### src/rtl/tff_updown_counter_pkg.sv
// Shared direction constants and the modulo next-count function for the T-FF counter.
// Latency: n/a (package).
// Backpressure: n/a.
package tff_updown_counter_pkg;

    localparam logic DIR_UP   = 1'b1;
    localparam logic DIR_DOWN = 1'b0;

    // One counting step inside 0..modulus-1; 32-bit math leaves headroom past WIDTH+1.
    function automatic int unsigned mod_next(input int unsigned cur,
                                             input logic        dir,
                                             input int unsigned modulus);
        int unsigned nxt;
        if (dir == DIR_UP) begin
            nxt = (cur >= modulus - 1) ? 0 : cur + 1;
        end else begin
            nxt = (cur == 0) ? modulus - 1 : cur - 1;
        end
        return nxt;
    endfunction

endpackage

### src/rtl/tff_updown_counter_if.sv
// Control/status bundle between a counter and its driver.
// Latency: n/a (wires only).
// Backpressure: none; the counter accepts a command every cycle.
interface tff_updown_counter_if #(
    parameter int WIDTH = 4
);
    logic             enable;
    logic             up;
    logic             load;
    logic [WIDTH-1:0] d;
    logic [WIDTH-1:0] q;
    logic             tc;
    logic             wrap;

    modport master (
        output enable, up, load, d,
        input  q, tc, wrap
    );

    modport slave (
        input  enable, up, load, d,
        output q, tc, wrap
    );
endinterface

### src/rtl/tff_updown_counter_tff_cell.sv
// Single toggle flip-flop with asynchronous active-low clear.
// Latency: q flips one clk edge after t is sampled high.
// Backpressure: none.
module tff_cell (
    input  logic clk,
    input  logic rst_n,
    input  logic t,
    output logic q
);

    always_ff @(posedge clk or negedge rst_n) begin
        if (!rst_n) begin
            q <= 1'b0;
        end else if (t) begin
            q <= ~q;
        end
    end

endmodule

### src/rtl/tff_updown_counter.sv
// Modulo-MODULUS up/down counter with load; state held in T flip-flops driven by toggle masks.
// Latency: q and wrap update one edge after sampling; tc is combinational on q/enable/up.
// Backpressure: none; load > enable > hold is resolved every cycle.
module tff_updown_counter
    import tff_updown_counter_pkg::*;
#(
    parameter int WIDTH   = 4,
    parameter int MODULUS = 10
) (
    input  logic                 clk,
    input  logic                 rst_n,
    tff_updown_counter_if.slave  bus
);

    if (MODULUS < 2 || MODULUS > (2 ** WIDTH)) begin : g_bad_modulus
        $error("tff_updown_counter: MODULUS out of range for WIDTH");
    end

    localparam logic [WIDTH-1:0] MAX_CNT = WIDTH'(MODULUS - 1);

    logic [WIDTH-1:0] q;
    logic [WIDTH-1:0] q_next;
    logic [WIDTH-1:0] q_step;
    logic [WIDTH-1:0] d_clamped;
    logic [WIDTH-1:0] t;
    logic             tc;
    logic             wrap_q;

    // tc doubles as the wrap-event flag whenever a count (not a load) happens.
    assign tc = bus.enable & ((bus.up == DIR_UP) ? (q == MAX_CNT) : (q == '0));

    assign q_step    = WIDTH'(mod_next(32'(q), bus.up, MODULUS));
    assign d_clamped = (32'(bus.d) > 32'(MODULUS - 1)) ? MAX_CNT : bus.d;

    always_comb begin
        q_next = q;
        if (bus.load) begin
            q_next = d_clamped;
        end else if (bus.enable) begin
            q_next = q_step;
        end
    end

    assign t = q ^ q_next;

    for (genvar i = 0; i < WIDTH; i++) begin : g_cell
        tff_cell u_cell (
            .clk   (clk),
            .rst_n (rst_n),
            .t     (t[i]),
            .q     (q[i])
        );
    end

    always_ff @(posedge clk or negedge rst_n) begin
        if (!rst_n) begin
            wrap_q <= 1'b0;
        end else begin
            wrap_q <= ~bus.load & tc;
        end
    end

    assign bus.q    = q;
    assign bus.tc   = tc;
    assign bus.wrap = wrap_q;

endmodule

### src/flat_wrapper.sv
// flat-port wrapper written by rule: the top's interface ports become plain ports
module tff_updown_counter_flat import tff_updown_counter_pkg::*;
#(
    parameter int WIDTH   = 4,
    parameter int MODULUS = 10
)
  (clk, rst_n, bus_enable, bus_up, bus_load, bus_d, bus_q, bus_tc, bus_wrap);
  tff_updown_counter_if #(.WIDTH(WIDTH)) bus_i ();
  input  logic clk;
  input  logic rst_n;
  input wire logic [$bits(bus_i.enable)-1:0] bus_enable;
  input wire logic [$bits(bus_i.up)-1:0] bus_up;
  input wire logic [$bits(bus_i.load)-1:0] bus_load;
  input wire logic [$bits(bus_i.d)-1:0] bus_d;
  output wire logic [$bits(bus_i.q)-1:0] bus_q;
  output wire logic [$bits(bus_i.tc)-1:0] bus_tc;
  output wire logic [$bits(bus_i.wrap)-1:0] bus_wrap;
  assign bus_i.enable = bus_enable;
  assign bus_i.up = bus_up;
  assign bus_i.load = bus_load;
  assign bus_i.d = bus_d;
  assign bus_q = bus_i.q;
  assign bus_tc = bus_i.tc;
  assign bus_wrap = bus_i.wrap;
  tff_updown_counter #(.WIDTH(WIDTH), .MODULUS(MODULUS)) u_core (.clk(clk), .rst_n(rst_n), .bus(bus_i));
endmodule
### config.mk
export PLATFORM = ihp-sg13g2
export DESIGN_NAME = tff_updown_counter_flat
export DESIGN_NICKNAME = d
export VERILOG_FILES = /design/src/rtl/tff_updown_counter_pkg.sv /design/src/rtl/tff_updown_counter_if.sv /design/src/rtl/tff_updown_counter_tff_cell.sv /design/src/rtl/tff_updown_counter.sv /design/src/flat_wrapper.sv
export SDC_FILE = /design/constraint.sdc
export NUM_CORES = 1
export LEC_CHECK = 0
export BUFFER_PORTS_ARGS = -buffer_cell sg13g2_buf_2
export CAP_MARGIN = 20
export CORE_AREA = 18 18 81 84
export DETAILED_ROUTE_END_ITERATION = 7
export DIE_AREA = 0 0 99 102
export PLACE_DENSITY_LB_ADDON = 0.12
export SYNTH_ARGS = -nofsm -noshare
export SYNTH_HDL_FRONTEND = slang
export SYNTH_SLANG_ARGS = --single-unit
### constraint.sdc
create_clock -name clk -period 1 [get_ports clk]
set_clock_uncertainty 0.05 [all_clocks]
set_input_delay 0.05 -clock clk [delete_from_list [all_inputs] [get_ports clk]]
set_output_delay 0.05 -clock clk [all_outputs]
set_load 0.02 [all_outputs]
==> metrics.md, run 1 <==
| Metric | Value |
|---|---|
| Syn nets | 65 |
| Final TNS setup | 0 ps |
| Worst rel slew slack | 0.919 |
| Fin. max-slew vios | 0 |
| Reg2Reg Depth | 5 |
| CP required | ~900 ps |
| Vias in the first global route | 476 |
| Row Count | 17 |
| CTS tree | done |
| Total CTS buffers | 3 |
| Critical path launch point type | register |
| Worst-path clk slew | around 40 ps |
| Post-Synthesis Cells | 56 |
| Buffers on Ports | 14 |
| Num tapcells | 0 |
| Final period util | 0.969 |
| WHS Endpoint | u_core.g_cell[1].u_cell.q$_DFFE_PN0P_ |
| Iter 0 DRT Violations | 44 |
| Total grt overflow | 0 |
| Layout Cells excl Fill | 77 |
| DRC viols | 0 |
| Final hold violations | 0 |
| Achievable Freq | 1030 MHz |
| GPL Wtd Cong | 0.460 |
| Worst reg2reg endpoint | u_core.bus.wrap$_DFF_PN0_ |
| CTS sink count | 5 |
| CP endpoint kind | primary output |
| Synth area leaders | dfrbpq_1 32%, o21ai_1 8.2%, nor2b_1 7.0% |
| Max cap viols | 0 |
| Yosys top cell area share | 0.317 |
| Area Growth Syn to Fin | 21.6% |
| Die area | approximately 10000 sq um |
| Pwr Density | approximately 630 nW/um^2 |
| Max-fanout violation count | 0 |
| TritonRoute pass-1 iters | 4 |
| CTS H-tree lvls | 1 |
| Cell accounting for the most synthesized area | dfrbpq_1 |
| Mean Syn Cell Area | approximately 14 sq um |
| GR Metal2 Demand/Resource | 0.0621 |
| Status | complete, no violations |
| Lkg Pwr | approximately 190 nW |
| Setup Crit Path Kind | reg2out |
| Pin count of the biggest net entering global routing | 9 |
| R2R setup slack | roughly 50 ps |
| Routed vias | roughly 470 |
| HP Start | bus_d[1] |
| Finish-stage setup viols | 0 |
| Avg WL per Cell | 24.7 microns |
| Worst slew pin tran | 202 ps |
| Final net count | 87 |
| CP Max Fanout | 4 |
| Metal4 Use GR | 0 |
| GRT Overall Usage | 0.0263 |
| Horiz. Die Dim | slightly below 100 microns |
| Clock root cell | buf_2 |
| Vias per inst | ~6 |
| Initial Utilization | 0.193 |
| CTS Buffer Depth | 2 |
| Delay-heaviest family, CP | simple AND/OR/NAND/NOR gates |
| Crit-path max cell delay | 200 ps |
| Count of cell types in the netlist | 20 |
| Register area share after synthesis | 0.317 |
| Final instance area | 940 sq um |
| Flops & latches, synth | 5 |
| Worst r2r src | u_core.g_cell[3].u_cell.q$_DFFE_PN0P_ |
| Netlist Area Pre-Place | about 770 sq um |
| Routed wire length | 1.90 mm |
| Initial antenna violation count | 0 |
| Design Power | ~0.59 mW |
| Worst skew pair latency | 140 ps |
| GR peak layer | Metal2 |
| Hold path depth | 3 |
| Inserted Diodes | 0 |
| First-pass GRT wire length | 2.88 mm |
| RSZ-0062 raised after global routing | yes |
| ANT nets after route | 0 |
| Boundary Pins | 15 |
| HPWL Detailed | ~1.5 mm |
| Die height | 102 microns |
| Crit path DAT | about 870 ps |
| Critical path cell sequence | or2_1 > mux2_1 > nor4_2 > buf_2 |
| Worst Hold Class | in2reg |
| Hold buffers post-CTS | 0 |
| Worst path slowest cell | dfrbpq_2 |
| Tmin final | 969 ps |
| Yosys warning count | 1 |
| GR Util Metal3 | 0.0446 |
| Core ar. | around 4000 sq um |
| Placed cell area | between 800 and 900 sq um |
| Maximum vdd ir drop | between 1000 and 1500 uV |
| Fraction of layout cells with a size suffix above 1 | 0.325 |
| Placed insts | just under 70 |
| WP buf/inv | 1 |
## placed cells by master (no fill, tap or decap), types with 2 or more instances in the layout
master / count
nor2_1: 7
or2_1: 2
nor2b_1: 6
a221oi_1: 3
nor4_1: 2
dfrbpq_2: 2
a22oi_1: 3
buf_1: 9
buf_2: 18
nor4_2: 2
o21ai_1: 7
nand2b_1: 4
dfrbpq_1: 3
a21oi_1: 2
## worst max-delay path by stage
stage	cells after the start	slack, ps	to	startpoint
2_1_floorplan	4	50	u_core.bus.wrap$_DFF_PN0_	u_core.g_cell[3].u_cell.q$_DFFE_PN0P_
4_1_cts	4	10	bus_tc	u_core.g_cell[3].u_cell.q$_DFFE_PN0P_
6_report	4	30	bus_tc	u_core.g_cell[3].u_cell.q$_DFFE_PN0P_
5_1_grt	4	-30	bus_tc	u_core.g_cell[3].u_cell.q$_DFFE_PN0P_
3_5_place_dp	4	80	u_core.bus.wrap$_DFF_PN0_	u_core.g_cell[3].u_cell.q$_DFFE_PN0P_
3_3_place_gp	3	40	u_core.g_cell[2].u_cell.q$_DFFE_PN0P_	u_core.g_cell[0].u_cell.q$_DFFE_PN0P_
## flip-flops by register name, summed over array words and instances (netlist names)
| register | count |
|---|---|
| u_core.bus.wrap | 1 |
| u_core.g_cell.u_cell.q | 4 |
## metal layers
layer | share of wire | wire length, microns
Metal4 | 0.030 | 57
Metal5 | 0 | 0
Metal3 | 0.47 | 897
Metal2 | 0.50 | 948
## final cells by class
cell class                      count  area, sq um
Clock buffer                        3         27.2
Clock inverter                      1         5.44
Fill cell                         300         3070
Inverter                            1         7.26
Multi-Input combinational cell     43          450
Sequential cell                     5          249
Timing Repair Buffer               24          201
## logic make-up after synthesis
logic type / after synthesis / share of synthesized area
muxes: 1 / 0.0235
AOI/OAI and AO/OA: 15 / 0.204
and+or+nand+nor: 27 / 0.336
buffers and inverters: 8 / 0.120
DFF: 5 / 0.317
## report_power, final
| part | switching [mW] | total [mW] | internal [mW] |
|---|---|---|---|
| combinational | 0.0866 | 0.161 | 0.0749 |
| clock | 0.0509 | 0.113 | 0.0618 |
| sequential | 0.0196 | 0.314 | 0.295 |
| total | 0.157 | 0.589 | 0.431 |
## cell usage after synthesis (all sizes together)
master	count
and3	1
nand2b	4
inv	1
nor2	7
nor2b	6
and4	1
o21ai	7
buf	7
or2	2
nor4	4
mux2	1
a22oi	3
a221oi	3
dfrbpq	5
nand2	1
nor3	1
a21oi	2
## stage by stage
stage | utilization | hold WS [ps] | worst slack (ps)
after floorplan | - | 97.0 | 50.2
after detailed placement | 0.214 | 190 | 78.3
final | 0.234 | 40.7 | 31.1
after global routing | 0.234 | 40.8 | -28.3
after CTS | 0.224 | 34.9 | 10.0
after global placement | 0.214 | 190 | 39.5
## worst register-to-register path, stage delays in order, from the launching register on
cell and delay [ps]:
dfrbpq_2 200, or2_1 110, mux2_1 130, nor4_2 150
buf_1 100, nor2b_1 80
## what timing repair did
| item | in CTS | in global routing |
|---|---|---|
| pin swaps | 0 | 2 |
| resized for setup | 2 | 2 |
| setup buffers | 0 | 4 |
| endpoints found under the setup margin | 1 | 2 |
No activity file was read; power rests on OpenSTA's default activity.
==> inputs of run 2 (changes only) <==
RECOVER_POWER = 50   (was not set)
==> run 2 against run 1 <==
Effect of this change:
- power down 0.16%
- via count stayed put
- critical path type unchanged
- worst setup slack is essentially flat
- largest power group unchanged
- sequential power about the same
- sequential cell count unchanged
- maximum frequency about the same
- register-to-register slack is essentially flat
- cell count is the same
- first-iteration DRC count down 9.1%
==> metrics.md, run 2 (synthesis results as in run 1) <==
| Metric | Value |
|---|---|
| Final hold slack | 40.7 ps (-0.00470 ps) |
| Lkg Pwr | 192 nW (about the same) |
| Pre-CTS setup slack | 78.3 ps (unchanged) |
| Pin count of the biggest net entering global routing | 9 (unchanged) |
| CP Max Fanout | 4 (unchanged) |
| Num tapcells | 0 (unchanged) |
| Status | complete, no violations |
| Most common cell after layout, fill and taps aside | buf_2 |
| Total CTS buffers | 3 (unchanged) |
| Metal4 Use GR | 0 (unchanged) |
| Die height | 102 microns (unchanged) |
| Commonest cells after routing, fill and taps aside | 16 x buf_2, 11 x buf_1, 7 x o21ai_1, 7 x nor2_1, 6 x nor2b_1 |
| Crit-path max cell delay | 200 ps (about the same) |
| Worst Hold Class | in2reg |
| Pwr Density | 628 nW/um^2 (+0.23%) |
| Placed insts | 69 (unchanged) |
| Horiz. Die Dim | 99 microns (unchanged) |
| Initial Utilization | 0.193 (unchanged) |
| HPWL Detailed | 1.47 mm (unchanged) |
| Critical path launch point type | register |
| RSZ-0062 raised after global routing | yes |
| Setup Crit Path Kind | reg2out |
| Worst path slowest cell | dfrbpq_2 |
| WP buf/inv | 1 (unchanged) |
| Final TNS setup | 0 ps (unchanged) |
| Vias in the first global route | 476 (unchanged) |
| Reg2Reg Depth | 5 (unchanged) |
| GPL Wtd Cong | 0.460 (unchanged) |
| Hold path depth | 3 (unchanged) |
| Fraction of layout cells with a size suffix above 1 | 0.299 (-0.0260) |
| GR Metal2 Demand/Resource | 0.0621 (unchanged) |
| Worst rel slew slack | 0.919 (unchanged) |
| R2R setup slack | 50 ps (about the same) |
| Worst-path clk slew | 40 ps (about the same) |
| Number of stages on the worst setup path | 4 (unchanged) |
| Delay-heaviest family, CP | simple AND/OR/NAND/NOR gates |
| TritonRoute pass-1 iters | 4 (unchanged) |
| Buffers on Ports | 14 (unchanged) |
| Core ar. | 4010 sq um (unchanged) |
| Die area | 10100 sq um (unchanged) |
| Worst skew pair latency | 140 ps (about the same) |
| Tmin final | 969 ps (+0.00630 ps) |
| Maximum vdd ir drop | 1420 uV (about the same) |
| Largest register by flop count | u_core.g_cell.u_cell.q |
| CTS Buffer Depth | 2 (unchanged) |
| GR peak layer | Metal2 |
| Final hold violations | 0 (unchanged) |
| Row Count | 17 (unchanged) |
| Finish-stage setup viols | 0 (unchanged) |
| Avg WL per Cell | 24.7 microns (+0.11%) |
| Final net count | 87 (unchanged) |
| Crit path DAT | 870 ps (about the same) |
| Routed vias | 472 (unchanged) |
| GRT Overall Usage | 0.0263 (unchanged) |
| Achievable Freq | 1030 MHz (about the same) |
| CP endpoint kind | primary output |
| CTS H-tree lvls | 1 (unchanged) |
| Number of flip-flops in the largest register | 4 (unchanged) |
| CTS sink count | 5 (unchanged) |
| Critical path cell sequence | or2_1 > mux2_1 > nor4_2 > buf_2 |
| Total grt overflow | 0 (unchanged) |
| Setup ws final | 31.1 ps (-0.00630 ps) |
| Fin. max-slew vios | 0 (unchanged) |
| CP required | 900 ps (about the same) |
| Worst slew pin tran | 202 ps (+0.000238 ps) |
| Max-fanout violation count | 0 (unchanged) |
| First-pass GRT wire length | 2.88 mm (unchanged) |
| Area Growth Syn to Fin | 21.1% |
| Iter 0 DRT Violations | 40 (-9.1%) |
| DRC viols | 0 (unchanged) |
| Max cap viols | 0 (unchanged) |
| CTS tree | done |
| GR Util Metal3 | 0.0446 (unchanged) |
| Routed wire length | 1.91 mm (+0.11%) |
| ANT nets after route | 0 (unchanged) |
| Clock root cell | buf_2 |
| Boundary Pins | 15 (unchanged) |
| Layout Cells excl Fill | 77 (unchanged) |
| Vias per inst | 6.13 (unchanged) |
| Final period util | 0.969 (about the same) |
| Initial antenna violation count | 0 (unchanged) |
| Inserted Diodes | 0 (unchanged) |
run 2: changes by cell type in the layout (fill, tap and decap cells not counted):
| cell | delta |
|---|---|
| buf_1 | +2 |
| buf_2 | -2 |
run 2: routing by layer:
metal	share of wire	wire length, microns
Metal2	0.50	949
Metal3	0.47	897
Metal4	0.030	58
Metal5	0	0
run 2: timing repair:
item                                    CTS  global route
resized for setup                         2             2
setup buffers                             0             4
pin swaps                                 0             2
endpoints found under the setup margin    1             2
hold buffers                              0             0
run 2: cell type report:
type / count / area [sq um]
Inverter: 1 / 7.26
Multi-Input combinational cell: 43 / 450
Clock buffer: 3 / 27.2
Sequential cell: 5 / 249
Fill cell: 302 / 3070
Timing Repair Buffer: 24 / 198
Clock inverter: 1 / 5.44
run 2: final timing paths:
path,to,startpoint
setup / recovery,bus_tc,u_core.g_cell[3].u_cell.q$_DFFE_PN0P_
hold / removal,u_core.g_cell[1].u_cell.q$_DFFE_PN0P_,bus_d[1]
setup reg to reg,u_core.bus.wrap$_DFF_PN0_,u_core.g_cell[3].u_cell.q$_DFFE_PN0P_
hold reg to reg,u_core.g_cell[0].u_cell.q$_DFFE_PN0P_,u_core.g_cell[0].u_cell.q$_DFFE_PN0P_
max in group asynchronous,u_core.g_cell[0].u_cell.q$_DFFE_PN0P_,rst_n
min in group asynchronous,u_core.g_cell[3].u_cell.q$_DFFE_PN0P_,rst_n
run 2: per-stage QoR:
| step | total power, mW | cell area, sq um | util |
|---|---|---|---|
| floorplan | 0.425 | 773 | - |
| global placement | 0.469 | 860 | 0.214 |
| detailed placement | 0.463 | 860 | 0.214 |
| CTS | 0.581 | 896 | 0.224 |
| global route | 0.619 | 936 | 0.233 |
| finish | 0.588 | 936 | 0.233 |
run 2: power by group:
part	total (mW)	internal (mW)	switching, mW
clock network	0.113	0.0618	0.0508
logic	0.161	0.0742	0.0866
registers	0.314	0.295	0.0196
run 2: worst register-to-register path, stage by stage, from the launching register on:
cell and delay [ps]:
dfrbpq_2 200, or2_1 110, mux2_1 130, nor4_2 150
buf_1 100, nor2b_1 80
==> inputs of run 3 (changes only) <==
MAX_ROUTING_LAYER = Metal4   (was not set)
==> run 3 against run 2 <==
Effect of this change:
- clock power about the same
- die area unchanged
- worst setup slack got worse by 7.8 ps
- global-route usage increased by 1.0 points
- sequential share of layout area unchanged
- combinational power about the same
==> metrics.md, run 3 (synthesis results as in run 1) <==
| Metric | Value |
|---|---|
| Status | complete, no violations |
| GPL Wtd Cong | 0.567 (+23%) |
| Vias in the first global route | 476 (unchanged) |
| Iter 0 DRT Violations | 49 (+23%) |
| DRC viols | 0 (unchanged) |
| ANT nets after route | 0 (unchanged) |
| Critical path launch point | u_core.g_cell[3].u_cell.q$_DFFE_PN0P_ |
| Achievable Freq | 1020 MHz (-0.80%) |
| Largest register by flop count | u_core.g_cell.u_cell.q |
| Crit path DAT | 880 ps (about the same) |
| Worst skew pair latency | 140 ps (about the same) |
| Worst slew pin tran | 205 ps (+2.44 ps) |
| R2R setup slack | 40 ps (about the same) |
| Die height | 102 microns (unchanged) |
| Initial Utilization | 0.193 (unchanged) |
| Num tapcells | 0 (unchanged) |
| Core ar. | 4010 sq um (unchanged) |
| TritonRoute pass-1 iters | 4 (unchanged) |
| Pwr Density | 628 nW/um^2 (+0.11%) |
| Boundary Pins | 15 (unchanged) |
| CP required | 900 ps (about the same) |
| Register area | 249 sq um (unchanged) |
| Worst rel slew slack | 0.918 (-0.000973) |
| Buffers on Ports | 14 (unchanged) |
| CTS sink count | 5 (unchanged) |
| Max-fanout violation count | 0 (unchanged) |
| Worst reg2reg endpoint | u_core.bus.wrap$_DFF_PN0_ |
| Number of flip-flops in the largest register | 4 (unchanged) |
| Worst Hold Class | in2reg |
| Routed wire length | 1.91 mm (unchanged) |
| Pin count of the biggest net entering global routing | 9 (unchanged) |
| Hold buffers post-CTS | 0 (unchanged) |
| Tmin final | 977 ps (+7.78 ps) |
| Worst-path clk slew | 40 ps (about the same) |
| Pre-CTS setup slack | 78.3 ps (unchanged) |
| Final instance area | 936 sq um (unchanged) |
| Maximum vdd ir drop | 1420 uV (about the same) |
| Reg2Reg Depth | 5 (unchanged) |
| Finish-stage setup viols | 0 (unchanged) |
| Final net count | 87 (unchanged) |
| Setup ws final | 23.4 ps (-7.78 ps) |
| Vias per inst | 5.95 (-3.0%) |
| Final-layout fill cell count | 302 (unchanged) |
| Final hold slack | 40.0 ps (-0.720 ps) |
| RSZ-0062 raised after global routing | yes |
| Die area | 10100 sq um (unchanged) |
| Row Count | 17 (unchanged) |
| Total grt overflow | 0 (unchanged) |
| Initial antenna violation count | 0 (unchanged) |
| Inserted Diodes | 0 (unchanged) |
| Lkg Pwr | 192 nW (unchanged) |
| Horiz. Die Dim | 99 microns (unchanged) |
| Routed vias | 458 (-3.0%) |
| Fraction of layout cells with a size suffix above 1 | 0.299 (unchanged) |
| Util after Layout | 0.233 (unchanged) |
| Max cap viols | 0 (unchanged) |
| Critical path launch point type | register |
| Most common cell after layout, fill and taps aside | buf_2 |
| Final hold violations | 0 (unchanged) |
| Avg WL per Cell | 24.7 microns (unchanged) |
| Area Growth Syn to Fin | 21.1% (unchanged) |
| HPWL Detailed | 1.47 mm (unchanged) |
| CP Max Fanout | 4 (unchanged) |
| CP Capture Point | bus_tc |
| CTS H-tree lvls | 1 (unchanged) |
| Fin. max-slew vios | 0 (unchanged) |
| Commonest cells after routing, fill and taps aside | 16 x buf_2, 11 x buf_1, 7 x o21ai_1, 7 x nor2_1, 6 x nor2b_1 |
| Area of the multi-input gates | 450 sq um (unchanged) |
| GRT Overall Usage | 0.0363 (+0.0100) |
| First-pass GRT wire length | 2.89 mm (+0.24%) |
| Clock root cell | buf_2 |
| Setup Crit Path Kind | reg2out |
| CTS Buffer Depth | 2 (unchanged) |
| CP endpoint kind | primary output |
| CTS tree | done |
| Final period util | 0.977 (+0.00778) |
| Total CTS buffers | 3 (unchanged) |
| Placed cell area | 860 sq um (unchanged) |
| Worst r2r src | u_core.g_cell[3].u_cell.q$_DFFE_PN0P_ |
## run 3: cell counts in the layout (fill, tap and decap cells not counted)
Identical to the previous run, type by type.
## run 3: area by class of cell
cell class,instances,share of cell area
multi-input cells,43,0.481
flip-flops and latches,5,0.266
repair buffers,24,0.211
clock buffers,3,0.0291
inverters,1,0.00775
clock inverters,1,0.00581
## run 3: where the power goes
group          internal (mW)  total (mW)  switching, mW
sequential             0.295       0.314         0.0198
combinational         0.0742       0.161         0.0869
clock                 0.0618       0.113         0.0509
## run 3: per-stage QoR
| stage | cells | power [mW] | setup TNS (ps) |
|---|---|---|---|
| final | 77 | 0.588 | 0 |
| after floorplan | 56 | 0.425 | 0 |
| after CTS | 73 | 0.581 | 0 |
| after detailed placement | 69 | 0.463 | 0 |
| after global placement | 69 | 0.469 | 0 |
| after global routing | 77 | 0.619 | -38.2 |
## run 3: worst max-delay path, cell delays in order (launching register included)
cell	delay, ps
dfrbpq_2	200
or2_1	110
mux2_1	130
nor4_2	160
buf_2	140
## run 3: per-layer routing
metal / vias up / routed length, microns / global-route usage
Metal2: 204 / 976 / 0.0621
Metal4: 0 / 33 / 0
Metal1: 244 / - / -
Metal3: 10 / 895 / 0.0446
Metal5: - / 0 / -
## run 3: repair_timing
item / in CTS / in global routing
setup buffers: 0 / 4
pin swaps: 0 / 2
gates resized for setup: 2 / 2
hold endpoints to repair: 0 / 0
setup endpoints to repair: 1 / 2
## run 3: worst min-delay path by stage
| stage | depth (start not counted) | startpoint | endpoint |
|---|---|---|---|
| after floorplan | 0 | rst_n | u_core.bus.wrap$_DFF_PN0_ |
| after global placement | 3 | bus_d[1] | u_core.g_cell[1].u_cell.q$_DFFE_PN0P_ |
| after CTS | 3 | bus_d[1] | u_core.g_cell[1].u_cell.q$_DFFE_PN0P_ |
| after global routing | 3 | bus_d[1] | u_core.g_cell[1].u_cell.q$_DFFE_PN0P_ |
| final | 3 | bus_d[1] | u_core.g_cell[1].u_cell.q$_DFFE_PN0P_ |
| after detailed placement | 3 | bus_d[1] | u_core.g_cell[1].u_cell.q$_DFFE_PN0P_ |
